File: config.mk
export PLATFORM = asap7
export DESIGN_NAME = id_scan_ctrl
export DESIGN_NICKNAME = d
export VERILOG_FILES = /design/src/rtl/id_pkg.sv /design/src/rtl/id_char_class.sv /design/src/rtl/id_scan_ctrl.sv
export SDC_FILE = /design/constraint.sdc
export NUM_CORES = 1
export LEC_CHECK = 0
export BUFFER_PORTS_ARGS = -buffer_cell BUFx4_ASAP7_75t_R
export CORE_UTILIZATION = 52
export CORNER = WC
export DETAILED_ROUTE_END_ITERATION = 16
export HOLD_SLACK_MARGIN = 15.0
export PLACE_DENSITY_LB_ADDON = 0.15
export SYNTH_ARGS = -nofsm -noshare
export SYNTH_HDL_FRONTEND = slang
export SYNTH_SLANG_ARGS = --single-unit
export TNS_END_PERCENT = 30
File: constraint.sdc
# times in ps, capacitances in fF
create_clock -name clk -period 594 [get_ports clk]
set_input_delay 89.1 -clock clk [delete_from_list [all_inputs] [get_ports clk]]
set_output_delay 89.1 -clock clk [all_outputs]
set_load 10 [all_outputs]
File: src/rtl/id_pkg.sv
// Shared types and constants for the identifier scanner: FSM states,
// character classes and the ASCII range bounds used for classification.
package id_pkg;

  typedef enum logic [1:0] {
    StIdle,
    StIdent,
    StOther,
    StEmit
  } state_e;

  typedef enum logic [1:0] {
    ClsLetter,
    ClsDigit,
    ClsDelim
  } char_class_e;

  localparam logic [7:0] AsciiLowA = 8'h61;
  localparam logic [7:0] AsciiLowZ = 8'h7a;
  localparam logic [7:0] AsciiUpA  = 8'h41;
  localparam logic [7:0] AsciiUpZ  = 8'h5a;
  localparam logic [7:0] AsciiDig0 = 8'h30;
  localparam logic [7:0] AsciiDig9 = 8'h39;

endpackage

File: src/rtl/id_char_class.sv
// Purely combinational character classifier: LETTER, DIGIT or DELIM.
module id_char_class
  import id_pkg::*;
(
  input  logic [7:0] in_char,
  output logic [1:0] char_cls
);

  always_comb begin
    char_cls = ClsDelim;
    if ((in_char >= AsciiLowA && in_char <= AsciiLowZ) ||
        (in_char >= AsciiUpA && in_char <= AsciiUpZ)) begin
      char_cls = ClsLetter;
    end else if (in_char >= AsciiDig0 && in_char <= AsciiDig9) begin
      char_cls = ClsDigit;
    end
  end

endmodule

File: src/rtl/id_scan_ctrl.sv
// Scans a character stream into tokens, reports each token's class and length,
// and counts the identifiers handed to the consumer.
module id_scan_ctrl
  import id_pkg::*;
#(
  parameter int unsigned LEN_W = 6,
  parameter int unsigned CNT_W = 16
) (
  input  logic             clk,
  input  logic             rst_n,
  input  logic             in_valid,
  input  logic [7:0]       in_char,
  output logic             in_ready,
  output logic             tok_valid,
  input  logic             tok_ready,
  output logic             tok_is_id,
  output logic [LEN_W-1:0] tok_len,
  output logic             tok_ovf,
  output logic [CNT_W-1:0] id_count
);

  localparam logic [LEN_W-1:0] LenMax = '1;
  localparam logic [CNT_W-1:0] CntMax = '1;

  state_e           state_q, state_d;
  logic [LEN_W-1:0] len_q, len_d;
  logic             ovf_q, ovf_d;
  logic             load_res;
  logic             accept;
  logic [1:0]       cls_raw;
  char_class_e      cls;

  logic             tok_is_id_q;
  logic [LEN_W-1:0] tok_len_q;
  logic             tok_ovf_q;
  logic [CNT_W-1:0] id_count_q;

  id_char_class u_char_class (
    .in_char  (in_char),
    .char_cls (cls_raw)
  );

  assign cls    = char_class_e'(cls_raw);
  assign accept = in_valid & in_ready;

  always_ff @(posedge clk or negedge rst_n) begin
    if (!rst_n) begin
      state_q <= StIdle;
      len_q   <= '0;
      ovf_q   <= 1'b0;
    end else begin
      state_q <= state_d;
      len_q   <= len_d;
      ovf_q   <= ovf_d;
    end
  end

  always_comb begin
    state_d  = state_q;
    len_d    = len_q;
    ovf_d    = ovf_q;
    load_res = 1'b0;
    unique case (state_q)
      StIdle: begin
        if (accept && cls != ClsDelim) begin
          state_d = (cls == ClsLetter) ? StIdent : StOther;
          len_d   = LEN_W'(1);
          ovf_d   = 1'b0;
        end
      end
      StIdent, StOther: begin
        if (accept) begin
          if (cls == ClsDelim) begin
            // Terminating delimiter is consumed but neither counted nor kept.
            state_d  = StEmit;
            load_res = 1'b1;
            len_d    = '0;
            ovf_d    = 1'b0;
          end else if (len_q == LenMax) begin
            ovf_d = 1'b1;
          end else begin
            len_d = len_q + LEN_W'(1);
          end
        end
      end
      StEmit: begin
        if (tok_ready) state_d = StIdle;
      end
      default: state_d = StIdle;
    endcase
  end

  always_comb begin
    in_ready  = (state_q != StEmit);
    tok_valid = (state_q == StEmit);
  end

  always_ff @(posedge clk or negedge rst_n) begin
    if (!rst_n) begin
      tok_is_id_q <= 1'b0;
      tok_len_q   <= '0;
      tok_ovf_q   <= 1'b0;
    end else if (load_res) begin
      tok_is_id_q <= (state_q == StIdent);
      tok_len_q   <= len_q;
      tok_ovf_q   <= ovf_q;
    end
  end

  always_ff @(posedge clk or negedge rst_n) begin
    if (!rst_n) begin
      id_count_q <= '0;
    end else if (tok_valid && tok_ready && tok_is_id_q && id_count_q != CntMax) begin
      id_count_q <= id_count_q + CNT_W'(1);
    end
  end

  assign tok_is_id = tok_is_id_q;
  assign tok_len   = tok_len_q;
  assign tok_ovf   = tok_ovf_q;
  assign id_count  = id_count_q;

endmodule
==> reports/metrics.yaml <==
run_status:
  status: "completed"
synth:
  syn_area_sq_um: 28.9
  synth_cell_type_count: 34
  syn_inst: 203
  ys_seq_area_frac: 0.433
  async_reset_ff_frac: 1.00
  ys_seq_elements: 33
  avgSynthCellArea_sq_um: 0.142
  synth-main-ff-cell: "DFFASRHQNx1"
  yosysWarnings: 1
sta:
  setup_violations: 0
  fmax_mhz: 1950
  period_share: 0.862
  slew_headroom: 0.584
  hold_viol: 0
  fin_crit_ps: 512
  fin_worst_skew_ps: 8.34
  slew_violations: 0
  timing.hold.ws_ps: 26.2
  setup-tns-final_ps: 0
  rsz0062_at_grt: "no"
  tightest_slew_ps: 133
detailed_routing:
  vias_per_cell: 6.31
  ant_nets: 0
  drc: 0
  drt_pre_antenna_iters: 3
  routedWlPerCell_um: 1.47
  wirelength_um: 483
  vias: 2069
  initialDrtViolationCount: 47
layout:
  n_antenna_cell: 0
  final_layout_size_suffix_gt1_frac: 0.310
  instances_no_fill: 328
  nNetsFinal: 285
  final_area_sq_um: 36.1
  area_growth_pct: 24.8
placement:
  dpl-instance-area_sq_um: 35.2
  dp.final_hpwl_um: 376
  dp.cells: 320
  io_buffers: 37
  place.gp.congestion: 0.540
floorplanning:
  rows: 27
  core_area_sq_um: 53.9
  dieArea_sq_um: 89.4
  die_y_um: 9.46
  die_w_um: 9.46
  io_pins: 38
  initial_core_util: 0.536
pwr:
  p_leak_uw: 0.325
  power_density_nw_per_um2: 8240
  peakVddDrop_v: 0.00218
run:
  drv_cap: 0
cts:
  cts_resized: 0
  cts_setup_buffers: 0
  clock_latency_ps: 77
  cts_buffer_depth: 2
  cts_root_buf: "BUFx2"
  cts.clk_slew.worst_paths_ps: 53
  holdBufCountCts: 0
  cts_tree: "built"
  numCtsBuffers: 5
  cts-htree-levels: 2
  cts.sinks: 33
worst_setup_path:
  critPathArrivalTime_ps: 560
  cp_max_fo: 6
  crit_required_ps: 642
  slowest_delay_ps: 128
  end_kind: "register"
  cp_common_cell: "OR4x1"
  path_class: "register to register"
  cp-startpoint: "id_count[0]"
  r2r-start: "id_count[0]"
  crit_path_start_kind: "register"
  crit_path_cell_trace: "OR4x1 -> OR5x1 -> OR4x2 -> OR4x1 -> XNOR2x1"
  r2r_cells: 5
  cp_slowest_cell: "DFFASRHQNx1"
global_routing:
  grt_pass1_vias: 2034
  grt_pass1_wl_um: 831
  grt_max_degree: 34
  overflow: 0
  grt_use_total: 0.0708
min_path:
  hp-class: "primary input to async pin"
worst paths after layout:
check | to | slack (ps)
worst max-delay path | id_count[12] | 82
worst min-delay path | ovf_q | 26
worst max register to register | id_count[12] | 82
worst min register to register | tok_len[2] | 82
max in group asynchronous | id_count[10] | 529
min in group clk | state_q[1] | 57
worst max-delay path, delay by kind of cell, from the launching register on:
| family | cells | cell delay [ps] |
|---|---|---|
| AND/OR/NAND/NOR | 4 | 334 |
| flip-flops | 1 | 128 |
| XOR/XNOR | 1 | 20 |
registers in the layout, indices dropped and copies added (netlist names):
register   cells
ovf_q          1
tok_len        6
len_q          6
id_count      16
tok_is_id      1
tok_ovf        1
state_q        2
power breakdown:
| group | internal, uW | total, uW | leakage, uW | switching, uW |
|---|---|---|---|---|
| combinational | 65.3 | 170 | 0.230 | 104 |
| sequential | 71.9 | 90.9 | 0.0800 | 18.9 |
| clock | 18.4 | 36.3 | 0.0146 | 17.9 |
routing by layer:
layer  vias up  wire (um)  track usage
M7           -          0            0
M6           0          0            0
M5           0         20       0.0290
M4          27         37       0.0227
M3         114        251        0.154
M2        1122        174        0.139
M1         806          -            -
metrics by stage:
| stage | power (uW) | setup WS [ps] | util |
|---|---|---|---|
| 3_5_place_dp | 263 | 91.3 | 0.653 |
| 4_1_cts | 299 | 83.3 | 0.669 |
| 5_1_grt | 307 | 74.3 | 0.669 |
| 6_report | 297 | 82.1 | 0.669 |
| 2_1_floorplan | 225 | 83.6 | - |
| 3_3_place_gp | 262 | 94.0 | 0.653 |
synthesized netlist by cell type (2+ instances only):
master | instances | area share
AND3x1 | 17 | 0.051
DFFASRHQNx1 | 33 | 0.43
OA21x2 | 6 | 0.021
AND5x1 | 3 | 0.012
AOI211x1 | 3 | 0.018
XNOR2x1 | 2 | 0.012
OR5x1 | 4 | 0.016
AO21x1 | 9 | 0.027
INVx1 | 37 | 0.056
OR3x1 | 12 | 0.036
OA211x2 | 5 | 0.020
OAI21x1 | 4 | 0.016
OR4x1 | 6 | 0.021
AND2x2 | 5 | 0.015
XNOR2x2 | 11 | 0.061
BUFx2 | 7 | 0.018
NOR3x1 | 2 | 0.011
AOI21x1 | 8 | 0.032
OA31x2 | 2 | 0.015
AND4x1 | 2 | 0.0071
OR4x2 | 3 | 0.012
NAND2x1 | 4 | 0.012
NOR2x1 | 4 | 0.012
AO221x1 | 4 | 0.020
cell families after synthesis:
logic type | Yosys count | share of synthesized area
and+or+nand+nor | 66 | 0.225
buffers and inverters | 46 | 0.0787
xor gates and xnor gates | 14 | 0.0787
DFF | 33 | 0.433
AOI/OAI and AO/OA | 43 | 0.184
other | 1 | 0.00151
cells in the final DEF, fill, tap and decap left out, types with 2 or more instances in the layout:
| cell type | Yosys | routed |
|---|---|---|
| AND2x2 | 5 | 5 |
| AND3x1 | 17 | 17 |
| AND4x1 | 2 | 2 |
| AND5x1 | 3 | 3 |
| AO21x1 | 9 | 9 |
| AO221x1 | 4 | 4 |
| AOI211x1 | 3 | 3 |
| AOI21x1 | 8 | 8 |
| BUFx10 | 0 | 2 |
| BUFx2 | 7 | 7 |
| BUFx4 | 0 | 37 |
| DFFASRHQNx1 | 33 | 33 |
| INVx1 | 37 | 37 |
| NAND2x1 | 4 | 4 |
| NOR2x1 | 4 | 4 |
| NOR3x1 | 2 | 2 |
| OA211x2 | 5 | 5 |
| OA21x2 | 6 | 6 |
| OA31x2 | 2 | 2 |
| OAI21x1 | 4 | 4 |
| OR3x1 | 12 | 12 |
| OR4x1 | 6 | 6 |
| OR4x2 | 3 | 3 |
| OR5x1 | 4 | 4 |
| TIEHIx1 | 1 | 33 |
| XNOR2x1 | 2 | 2 |
| XNOR2x2 | 11 | 11 |
area by class of cell:
cell class | instances | area, sq um
Clock buffer | 7 | 0.773
Clock inverter | 1 | 0.0875
Fill cell | 297 | 17.9
Inverter | 38 | 1.68
Multi-Input combinational cell | 123 | 14.1
Sequential cell | 33 | 12.5
Tap cell | 54 | 1.57
Tie cell | 33 | 1.44
Timing Repair Buffer | 39 | 3.92
Power figures use the tool's default switching activity.
